[src/rtl/aes_byte_stream_loader.sv]
// ---------------------------------------------------------------------------
// aes_byte_stream_loader
//
// Byte-serial wrapper around a 128-bit combinational AES core. A transaction
// loads 16 key bytes and then 16 plaintext bytes over an 8-bit valid/ready
// stream. It then waits CORE_LAT cycles for the core to settle, captures the
// 128-bit result, and streams the result back out as 16 bytes. Input and
// output never overlap.
//
// Parameters
//   CORE_LAT  : cycles from the last input handshake to result capture (>=1)
//   MSB_FIRST : 1 -> byte 0 is bits [127:120]; 0 -> byte 0 is bits [7:0]
//
// Ports
//   clk, rst                     : clock, synchronous active-high reset
//   in_valid/in_ready/in_data    : input byte stream
//   in_mode                      : sampled with byte 0 (1 = encrypt, 0 = round trip)
//   out_valid/out_ready/out_data : output byte stream
//   out_last                     : marks the 16th output byte
//   core_key/core_text/core_flag : registers feeding the AES core
//   core_result                  : AES core output
//   busy                         : first input byte through last output byte
//
// Optional feature (macro AES_KEY_REUSE_EN)
//   Adds input key_reuse. When it is high on the first handshake of a
//   transaction, that byte is plaintext byte 0 and the previous key is kept,
//   giving a 16-byte transaction.
// ---------------------------------------------------------------------------
module aes_byte_stream_loader #(
  parameter int CORE_LAT  = 2,
  parameter bit MSB_FIRST = 1'b1
) (
  input  logic         clk,
  input  logic         rst,
  input  logic         in_valid,
  output logic         in_ready,
  input  logic [7:0]   in_data,
  input  logic         in_mode,
`ifdef AES_KEY_REUSE_EN
  input  logic         key_reuse,
`endif
  output logic         out_valid,
  input  logic         out_ready,
  output logic [7:0]   out_data,
  output logic         out_last,
  output logic [127:0] core_key,
  output logic [127:0] core_text,
  output logic         core_flag,
  input  logic [127:0] core_result,
  output logic         busy
);

  localparam logic [1:0] ST_LOAD   = 2'd0;
  localparam logic [1:0] ST_SETTLE = 2'd1;
  localparam logic [1:0] ST_SEND   = 2'd2;

  localparam int          SW          = (CORE_LAT > 1) ? $clog2(CORE_LAT) : 1;
  localparam logic [SW-1:0] SETTLE_LAST = SW'(CORE_LAT - 1);

  logic [1:0]    state_q,  state_d;
  logic [4:0]    cnt_q,    cnt_d;
  logic [SW-1:0] settle_q, settle_d;
  logic [127:0]  key_q,    key_d;
  logic [127:0]  text_q,   text_d;
  logic [127:0]  result_q, result_d;
  logic          flag_q,   flag_d;
  logic          busy_q,   busy_d;

  logic          in_hs;
  logic          out_hs;
  logic          reuse_now;
  logic [4:0]    byte_idx;
  logic [3:0]    wr_lane;
  logic [3:0]    rd_lane;

  // A key-reuse transaction starts writing at plaintext byte 0 (index 16).
`ifdef AES_KEY_REUSE_EN
  assign reuse_now = key_reuse && (cnt_q == 5'd0);
`else
  assign reuse_now = 1'b0;
`endif

  assign in_hs    = in_valid && (state_q == ST_LOAD);
  assign out_hs   = out_ready && (state_q == ST_SEND);
  assign byte_idx = reuse_now ? 5'd16 : cnt_q;

  // Stream byte position -> 8-bit lane within the 128-bit word.
  assign wr_lane = MSB_FIRST ? (4'd15 - byte_idx[3:0]) : byte_idx[3:0];
  assign rd_lane = MSB_FIRST ? (4'd15 - cnt_q[3:0])    : cnt_q[3:0];

  always_comb begin
    // NOTE: every signal assigned here gets a default first so that no path
    // leaves it unassigned; that is what keeps always_comb free of latches.
    state_d  = state_q;
    cnt_d    = cnt_q;
    settle_d = settle_q;
    key_d    = key_q;
    text_d   = text_q;
    result_d = result_q;
    flag_d   = flag_q;
    busy_d   = busy_q;

    case (state_q)
      ST_LOAD: begin
        if (in_hs) begin
          if (byte_idx[4]) text_d[{wr_lane, 3'b000} +: 8] = in_data;
          else             key_d[{wr_lane, 3'b000} +: 8]  = in_data;

          if (cnt_q == 5'd0) begin
            flag_d = in_mode;
            busy_d = 1'b1;
          end

          if (byte_idx == 5'd31) begin
            state_d  = ST_SETTLE;
            cnt_d    = 5'd0;
            settle_d = '0;
          end else begin
            cnt_d = byte_idx + 5'd1;
          end
        end
      end

      ST_SETTLE: begin
        if (settle_q == SETTLE_LAST) begin
          result_d = core_result;
          settle_d = '0;
          state_d  = ST_SEND;
        end else begin
          settle_d = settle_q + SW'(1);
        end
      end

      ST_SEND: begin
        if (out_hs) begin
          if (cnt_q == 5'd15) begin
            state_d = ST_LOAD;
            cnt_d   = 5'd0;
            busy_d  = 1'b0;
          end else begin
            cnt_d = cnt_q + 5'd1;
          end
        end
      end

      default: begin
        state_d = ST_LOAD;
        cnt_d   = 5'd0;
      end
    endcase
  end

  always_ff @(posedge clk) begin
    // NOTE: sequential state uses non-blocking assignments so every flop
    // samples the pre-edge values, independent of statement order.
    if (rst) begin
      state_q  <= ST_LOAD;
      cnt_q    <= 5'd0;
      settle_q <= '0;
      key_q    <= '0;
      text_q   <= '0;
      result_q <= '0;
      flag_q   <= 1'b1;
      busy_q   <= 1'b0;
    end else begin
      state_q  <= state_d;
      cnt_q    <= cnt_d;
      settle_q <= settle_d;
      key_q    <= key_d;
      text_q   <= text_d;
      result_q <= result_d;
      flag_q   <= flag_d;
      busy_q   <= busy_d;
    end
  end

  assign in_ready  = (state_q == ST_LOAD);
  assign out_valid = (state_q == ST_SEND);
  assign out_data  = out_valid ? result_q[{rd_lane, 3'b000} +: 8] : 8'h00;
  assign out_last  = out_valid && (cnt_q == 5'd15);
  assign core_key  = key_q;
  assign core_text = text_q;
  assign core_flag = flag_q;
  assign busy      = busy_q;

endmodule
[config.mk]
export PLATFORM = ihp-sg13g2
export DESIGN_NAME = aes_byte_stream_loader
export DESIGN_NICKNAME = d
export VERILOG_FILES = /design/src/rtl/aes_byte_stream_loader.sv
export SDC_FILE = /design/constraint.sdc
export NUM_CORES = 1
export LEC_CHECK = 0
export ABC_AREA = 1
export BUFFER_PORTS_ARGS = -buffer_cell sg13g2_buf_2
export CORE_UTILIZATION = 35
export CTS_CLUSTER_SIZE = 7
export DETAILED_ROUTE_END_ITERATION = 8
export PLACE_DENSITY = 0.61
export RECOVER_POWER = 25
export SLEW_MARGIN = 40
export SYNTH_ARGS = -nofsm -noshare
export SYNTH_HDL_FRONTEND = slang
export SYNTH_SLANG_ARGS = --single-unit
[constraint.sdc]
create_clock -name clk -period 2.7 [get_ports clk]
set_clock_uncertainty 0.05 [all_clocks]
set_input_delay 0.135 -clock clk [delete_from_list [all_inputs] [get_ports clk]]
set_output_delay 0.135 -clock clk [all_outputs]
set_load 0.02 [all_outputs]
==> flow_summary.toml, run 1 <==
[critical_path]
path_cells = "buf_1, nor2_1, inv_1, buf_1, nor2_1, nor2_1, nand2_1, nand3_1, a21oi_1, buf_2"
critical_path_arrival_ns = 1.95
crit_top_cell = "nor2_1"
crit_path_max_fanout = 8
critPathLaunchType = "flop"
cpPeakStageDelay_ns = 0.23
critPathKind = "flop to output pin"
slowest_stage = "dfrbpq_1"
worstPathRequired_ns = 2.52
crit_path_end_kind = "output pin"

[power_and_ir_drop]
power_leakage_nw = 3210
p_seq_share_pct = 53.3
p_switching_mw = 2.36
ir_drop_mv = 6.29
switching_share_pct = 15.8
p_comb_share_pct = 4.1
intPower_mw = 12.6
powerDensity_nw_per_um2 = 334
clockPowerShare_pct = 42.7
finalPower_mw = 14.9

[floorplan]
die_y_um = 340
placement_rows = 80
top_level_ports = 410
nWellTaps = 0
coreArea_um2 = 92000
die_w_um = 340
start_util_pct = 35.3
dieArea_um2 = 115000

[sta]
finalHoldViolCount = 0
min_period_ns = 2.13
setup_tns_ns = 0
max_clock_freq_ghz = 0.469
slew_headroom_pct = 75.9
slew_viol_final = 0
rsz0062_at_grt = "false"
drv_fanout = 1
fin_crit_sh_pct = 79.0
worst_slew_pin_slew_ns = 0.603
finalSetupViolCount = 0
fin_ws_ns = 0.567

[final_layout]
diodes = 0
final_nets = 3227
final_common_cell = "a21oi_1"
area_growth_pct = 38.0
most-common-layout-cells = "a21oi_1 (414), dfrbpq_1 (394), tiehi (394), o21ai_1 (390), buf_1 (377)"
layout-drive-gt1-share_pct = 11.8
utilization_pct = 48.7
fin_cells = 3092

[clock_network]
cts_tree = "done"
cts_resized = 0
cts_max_level = 4
clk_pin_slew_ns = 0.02
clock_sinks = 394
clk_path_buf_depth = 3
clk_latency_ns = 0.32
cts_root_buffer = "buf_16"
numCtsBuffers = 74

[run]
cap_viol_max_count = 0

[grt]
grt_pass1_wl_um = 131000
antenna_found_initial = 0
track_usage_pct = 10.0
grt_max_degree = 17
grt_pass1_vias = 17200
grt-ovfl-total = 0

[synth]
synth_compound_area_share_pct = 22.6
synth_seq_cells = 394
syn-cell-area_um2 = 32500
synth_area_per_cell_um2 = 16.1
synthMuxAreaShare_pct = 0
yosys_warnings = 1
synth-xor-area-share_pct = 0
syn_inst = 2017
ys_types = 24
synthSimpleGateAreaFrac_pct = 8.33
ys_seq_area_share_pct = 59.4
synth_comb_area_leader = "compound AO/OA/AOI/OAI gates"

[placed_design]
gp_congestion = 0.559
dp_hpwl_um = 71200
dp_cells = 2883
place_ws_ns = 0.840
io_buffer_count = 409

[routing]
drc = 0
wl_per_cell_um = 29.1
viasPerCell = 5.43
dr.pass1.iters = 4
routed_wl_um = 89900
drtIter0Drc = 947
ant_nets = 0
vias = 16800

[run_status]
violations = "fanout limit"
outcome = "finished with violations"

[worst_hold_path]
hp-class = "input pin to flop"
==> cell families after synthesis <==
family | Yosys count
AOI/OAI and AO/OA | 809
buffers and inverters | 476
DFF | 394
and+or+nand+nor | 337
other | 1
==> power groups by stage <==
stage | Clock [mW] | Sequential [mW] | Combinational, mW
floorplan | 0 | 8.03 | 0.245
global placement | 0 | 8.02 | 0.479
detailed placement | 0 | 8.02 | 0.482
CTS | 6.43 | 7.96 | 0.598
global route | 6.66 | 7.96 | 0.671
finish | 6.38 | 7.96 | 0.605
==> per-stage QoR <==
step	hold WS, ns	area (um2)
final	0.0220	44800
after global routing	0.00212	44800
after CTS	0.00244	45100
after detailed placement	0.229	39300
after global placement	0.224	39300
after floorplan	0.216	35300
==> cell usage after synthesis <==
library cell / number / area share (%)
nand2b_1: 1 / 0.028
o21ai_1: 390 / 11
a22oi_1: 5 / 0.17
nor3_1: 8 / 0.22
nor2b_1: 2 / 0.056
nand4_1: 1 / 0.034
buf_4: 18 / 0.80
dfrbpq_1: 394 / 59
nor2_1: 107 / 2.4
inv_1: 317 / 5.3
and2_1: 2 / 0.056
nor3_2: 3 / 0.15
inv_4: 1 / 0.034
buf_1: 108 / 2.4
buf_2: 25 / 0.70
nand3b_1: 2 / 0.078
nand2_2: 18 / 0.60
inv_2: 4 / 0.089
buf_8: 3 / 0.22
a21oi_1: 414 / 12
tiehi: 1 / 0.022
nand3_1: 55 / 1.5
nor2_2: 8 / 0.27
nand2_1: 130 / 2.9
==> critical path, delay by kind of cell, from the launching register on <==
family,cells,cell delay [ns]
AND/OR/NAND/NOR,5,0.51
flip-flops,1,0.23
buffers and inverters,4,0.75
AO/OA/AOI/OAI,1,0.14
==> path summary, 6_finish.rpt <==
kind / startpoint / endpoint / slack, ns / cells after the start
hold / removal: core_result[101] / result_q[101] / 0.02 / 3
setup reg to reg: cnt_q[1] / core_text[96] / 0.79 / 8
setup / recovery: cnt_q[1] / out_data[4] / 0.57 / 10
hold reg to reg: core_key[40] / core_key[40] / 0.23 / 2
==> state kept, by name, indices dropped and copies added, names as in the netlist <==
| register | count |
|---|---|
| result_q | 128 |
| core_text | 128 |
| core_key | 128 |
| state_q | 2 |
| busy | 1 |
| settle_q | 1 |
| cnt_q | 5 |
| core_flag | 1 |
==> layout make-up <==
cell class              count  area (um2)
repair buffers            754        7110
inverters                 322        1770
tie cells                 394        2860
clock buffers              82        3720
multi-input cells        1146       10100
fillers                  5426       47200
flip-flops and latches    394       19300
==> repair_timing <==
action,in CTS,in global routing
setup buffers,0,0
hold buffers,127,0
endpoints found under the hold margin,139,0
==> layer usage <==
metal	vias up	global-route usage, %	routed length, um
Metal5	-	0	10
Metal4	3	0.677	3420
Metal3	371	16.7	41700
Metal2	7724	23.4	44800
Metal1	8678	-	-
No activity file was read; power rests on OpenSTA's default activity.
==> inputs of run 2 (changes only) <==
==> constraint.sdc (replaced) <==
create_clock -name clk -period 2.1 [get_ports clk]
set_clock_uncertainty 0.05 [all_clocks]
set_input_delay 0.105 -clock clk [delete_from_list [all_inputs] [get_ports clk]]
set_output_delay 0.105 -clock clk [all_outputs]
set_load 0.02 [all_outputs]
==> run 2 against run 1 <==
Net effect:
- the flow still finishes with violations (fanout limit)
- final cell count increased by 0.74%
- sequential power rose by 28%
- total power rose by 29%
- sequential cell count did not move
- register-to-register slack got worse by 0.39 ns
- count of clock-buffer cells in the layout is the same
- worst setup slack lost 0.38 ns
- core utilization increased by 0.31 points
- clock power rose by 29%
- largest power group unchanged
==> flow_summary.toml, run 2 (synthesis gave the netlist of run 1 again) <==
[clock_network]
clk_pin_slew_ns = 0.02
numCtsBuffers = 74
cts_root_buffer = "buf_16"
cts_tree = "done"
clock_sinks = 394
clk_latency_ns = 0.32
clk_path_buf_depth = 3
cts_max_level = 4

[critical_path]
crit_path_end_kind = "output pin"
critical_path_arrival_ns = 1.76
path_cells = "inv_2, nor2_2, buf_2, buf_2, a21oi_1, nand2_1, nand3_1, a21oi_1, buf_2"
r2r_start = "cnt_q[2]"
worstPathRequired_ns = 1.95
critPathKind = "flop to output pin"
cpPeakStageDelay_ns = 0.23
critPathBufInv = 4
path_delay_family = "buffers and inverters"
startpoint = "cnt_q[0]"
slowest_stage = "dfrbpq_1"
crit_path_max_fanout = 7
crit_top_cell = "buf_2"
critPathLaunchType = "flop"

[grt]
antenna_found_initial = 0
grt_max_degree = 17
grt_pass1_wl_um = 131000
track_usage_pct = 10.0
grt-ovfl-total = 0
grt_pass1_vias = 17300

[placed_design]
place_ws_ns = 0.274
dp_hpwl_um = 70800
io_buffer_count = 409
gp_congestion = 0.562
dp_cells = 2897
placed_area_um2 = 39400

[sta]
timing.hold.ws_ns = 0.0316
fin_crit_sh_pct = 91.0
drv_fanout = 1
slew_headroom_pct = 78.4
finalSetupViolCount = 0
rsz0062_at_grt = "false"
slew_viol_final = 0
finalHoldViolCount = 0
setup_tns_ns = 0
min_period_ns = 1.91
fin_ws_ns = 0.189
worst_slew_pin_slew_ns = 0.541
max_clock_freq_ghz = 0.523

[routing]
metal2_length_um = 45300
vias = 16900
drc = 0
drtIter0Drc = 996
viasPerCell = 5.44
wl_per_cell_um = 28.9
dr.max_layer_used = "Metal5"
dr.pass1.iters = 5
wl_metal3_um = 41400
ant_nets = 0
routed_wl_um = 89900
wl_metal4_um = 3230

[power_and_ir_drop]
p_seq_share_pct = 53.2
p_switching_mw = 3.06
ir_drop_mv = 9.61
clockPowerShare_pct = 42.7
powerDensity_nw_per_um2 = 427
power_leakage_nw = 3200
switching_share_pct = 15.9
p_comb_share_pct = 4.1
finalPower_mw = 19.2
intPower_mw = 16.2

[worst_hold_path]
worstHoldStart = "out_ready"
hp-class = "input pin to flop"

[final_layout]
diodes = 0
final_common_cell = "a21oi_1"
area_growth_pct = 38.9
fin_area_um2 = 45100
utilization_pct = 49.0
layout-drive-gt1-share_pct = 12.4
most-common-layout-cells = "a21oi_1 (414), dfrbpq_1 (394), tiehi (394), o21ai_1 (390), buf_1 (376)"
fin_cells = 3115
final_nets = 3250

[run_status]
outcome = "finished with violations"
violations = "fanout limit"

[floorplan]
start_util_pct = 35.3
coreArea_um2 = 92000
top_level_ports = 410
nWellTaps = 0
placement_rows = 80
die_w_um = 340
dieArea_um2 = 115000
die_y_um = 340

[run]
cap_viol_max_count = 0
==> run 2: layer usage <==
layer   track usage (%)  up-vias
Metal3             16.6      382
Metal2             23.8     7836
Metal4            0.311        2
Metal1                -     8720
Metal5                0        -
==> run 2: final timing paths <==
check / endpoint / slack [ns] / depth (start not counted)
min reg2reg: core_text[102] / 0.23 / 2
max reg2reg: core_text[12] / 0.40 / 9
min: state_q[1] / 0.03 / 4
max: out_data[6] / 0.19 / 9
==> run 2: tightest hold or removal path, delay by kind of cell <==
| kind | cells | cell delay (ns) |
|---|---|---|
| compound gates | 2 | 0.16 |
| buf+inv | 2 | 0.10 |
==> run 2: power by group through the flow <==
stage	Sequential, mW	Combinational [mW]	Clock, mW
2_1_floorplan	10.3	0.315	0
3_3_place_gp	10.3	0.620	0
3_5_place_dp	10.3	0.621	0
4_1_cts	10.2	0.782	8.27
5_1_grt	10.2	0.877	8.57
6_report	10.2	0.792	8.22
==> run 2: area by class of cell <==
class | instances | area (um2)
tie cells | 394 | 2860
clock buffers | 82 | 3720
repair buffers | 777 | 7380
flip-flops and latches | 394 | 19300
multi-input cells | 1146 | 10100
inverters | 322 | 1770
fillers | 5420 | 46900
==> run 2: timing repair <==
| item | 4_1_cts | 5_1_grt |
|---|---|---|
| hold endpoints to repair | 164 | 0 |
| setup endpoints to repair | 5 | 8 |
| setup buffers | 0 | 0 |
| gates resized for setup | 2 | 7 |
| hold buffers | 136 | 0 |
==> inputs of run 3 (changes only) <==
==> constraint.sdc (replaced) <==
create_clock -name clk -period 2.2 [get_ports clk]
set_clock_uncertainty 0.05 [all_clocks]
set_input_delay 0.11 -clock clk [delete_from_list [all_inputs] [get_ports clk]]
set_output_delay 0.11 -clock clk [all_outputs]
set_load 0.02 [all_outputs]
==> run 3 against run 2 <==
Net effect:
- the run still ends with fanout limit unresolved
- worst hold slack gained 0.019 ns
- sequential share of layout area about the same
- sequential power down 4%
- register-to-register slack worse by 0.03 ns
- wire length rose by 0.77%
- critical path type unchanged
- largest power group unchanged
==> flow_summary.toml, run 3 (synthesis gave the netlist of run 1 again) <==
[sta]
slew_viol_final = 0
min_period_ns = 2.00
finalHoldViolCount = 0
slew_headroom_pct = 78.3
finalSetupViolCount = 0
rsz0062_at_grt = "false"
fin_crit_sh_pct = 90.9
timing.hold.ws_ns = 0.0503
setup_tns_ns = 0
max_clock_freq_ghz = 0.500
drv_fanout = 1
worst_slew_pin_slew_ns = 0.544
fin_ws_ns = 0.200

[placed_design]
gp_congestion = 0.568
place_ws_ns = 0.166
io_buffer_count = 409
dp_hpwl_um = 70900
dp_cells = 2893

[routing]
viasPerCell = 5.46
routed_wl_um = 90600
dr.pass1.iters = 5
vias = 17000
drc = 0
metal2_length_um = 44800
wl_per_cell_um = 29.1
wl_metal4_um = 3920
drtIter0Drc = 1008
ant_nets = 0
wl_metal3_um = 41900

[critical_path]
reg2reg_slack_ns = 0.37
critPathLaunchType = "flop"
startpoint = "cnt_q[0]"
r2r_start = "cnt_q[1]"
crit_path_end_kind = "output pin"
critPathKind = "flop to output pin"
reg2reg_depth = 10
worstPathRequired_ns = 2.04
worstReg2RegEnd = "core_key[104]"
crit_path_max_fanout = 8
critical_path_arrival_ns = 1.84

[grt]
grt_pass1_vias = 17300
grt_max_degree = 17
grt_pass1_wl_um = 133000
antenna_found_initial = 0
track_usage_pct = 10.1
grt-ovfl-total = 0

[floorplan]
coreArea_um2 = 92000
start_util_pct = 35.3
top_level_ports = 410
dieArea_um2 = 115000
nWellTaps = 0
placement_rows = 80
die_y_um = 340
die_w_um = 340

[run]
cap_viol_max_count = 0

[worst_hold_path]
worstHoldStart = "in_valid"
hp-class = "input pin to flop"
min_to = "cnt_q[4]"
hold_depth = 5

[power_and_ir_drop]
intPower_mw = 15.4
powerDensity_nw_per_um2 = 407
ir_drop_mv = 10.9
finalPower_mw = 18.3
clockPowerShare_pct = 42.6
p_switching_mw = 2.89
power_leakage_nw = 3200
p_seq_share_pct = 53.3
p_comb_share_pct = 4.2
switching_share_pct = 15.8

[clock_network]
cts_max_level = 4
clk_path_buf_depth = 3
clock_sinks = 394
clk_pin_slew_ns = 0.02
cts_tree = "done"
cts_setup_buffers = 0
numCtsBuffers = 74
cts_root_buffer = "buf_16"
clk_latency_ns = 0.32

[final_layout]
most-common-layout-cells = "a21oi_1 (413), dfrbpq_1 (394), tiehi (394), o21ai_1 (390), buf_1 (378)"
final_common_cell = "a21oi_1"
area_growth_pct = 38.8
final_nets = 3248
diodes = 0
fin_cells = 3113
layout-drive-gt1-share_pct = 12.2

[run_status]
outcome = "finished with violations"
violations = "fanout limit"
==> run 3: changes by cell type in the layout (fill, tap and decap cells not counted) <==
cell	delta
nand2_1	+1
dlygate4sd3_1	+2
a21oi_2	+1
nand2_2	-1
a21oi_1	-1
buf_1	+2
buf_4	-2
buf_2	-4
==> run 3: through the flow <==
stage	util (%)	cell area, um2
floorplan	-	35300
global placement	42.8	39400
detailed placement	42.8	39400
CTS	49.3	45300
global route	49.0	45100
finish	49.0	45100
==> run 3: worst max path at each step <==
stage | end | slack, ns | depth (start not counted)
2_1_floorplan | core_key[38] | 0.89 | 10
3_3_place_gp | core_key[107] | 0.31 | 10
3_5_place_dp | core_key[104] | 0.17 | 10
4_1_cts | out_data[5] | 0.06 | 10
5_1_grt | out_data[3] | 0.003 | 8
6_report | out_data[6] | 0.20 | 9
==> run 3: power groups by stage <==
stage               combinational, mW  clock (mW)  sequential (mW)
global route                    0.845        8.17             9.77
floorplan                       0.301           0             9.86
detailed placement              0.598           0             9.85
finish                          0.762        7.81             9.77
global placement                0.596           0             9.84
CTS                             0.751        7.89             9.77
==> run 3: critical path, stage by stage (launching register included) <==
cell,delay [ns]
dfrbpq_1,0.23
inv_2,0.12
nor2_2,0.14
buf_2,0.19
buf_1,0.18
a21oi_1,0.12
nand2_1,0.08
nand3_1,0.13
a21oi_1,0.17
buf_2,0.15
==> run 3: repair_timing <==
| item | 4_1_cts | 5_1_grt |
|---|---|---|
| hold endpoints to repair | 164 | 1 |
| gates resized for setup | 2 | 6 |
| cloned | 0 | 0 |
| hold buffers | 137 | 1 |
| setup endpoints to repair | 2 | 7 |
==> run 3: routing by layer <==
metal | GRT usage [%] | vias to the layer above | part of all wire [%]
Metal1 | - | 8734 | -
Metal5 | 0 | - | 0
Metal3 | 16.8 | 420 | 46
Metal2 | 24.0 | 7838 | 49
Metal4 | 0.457 | 0 | 4.3
==> run 3: final cells by class <==
type                            instances  area (um2)
Sequential cell                       394       19300
Tie cell                              394        2860
Timing Repair Buffer                  775        7370
Fill cell                            5407       46900
Clock buffer                           82        3720
Inverter                              322        1770
Multi-Input combinational cell       1146       10100
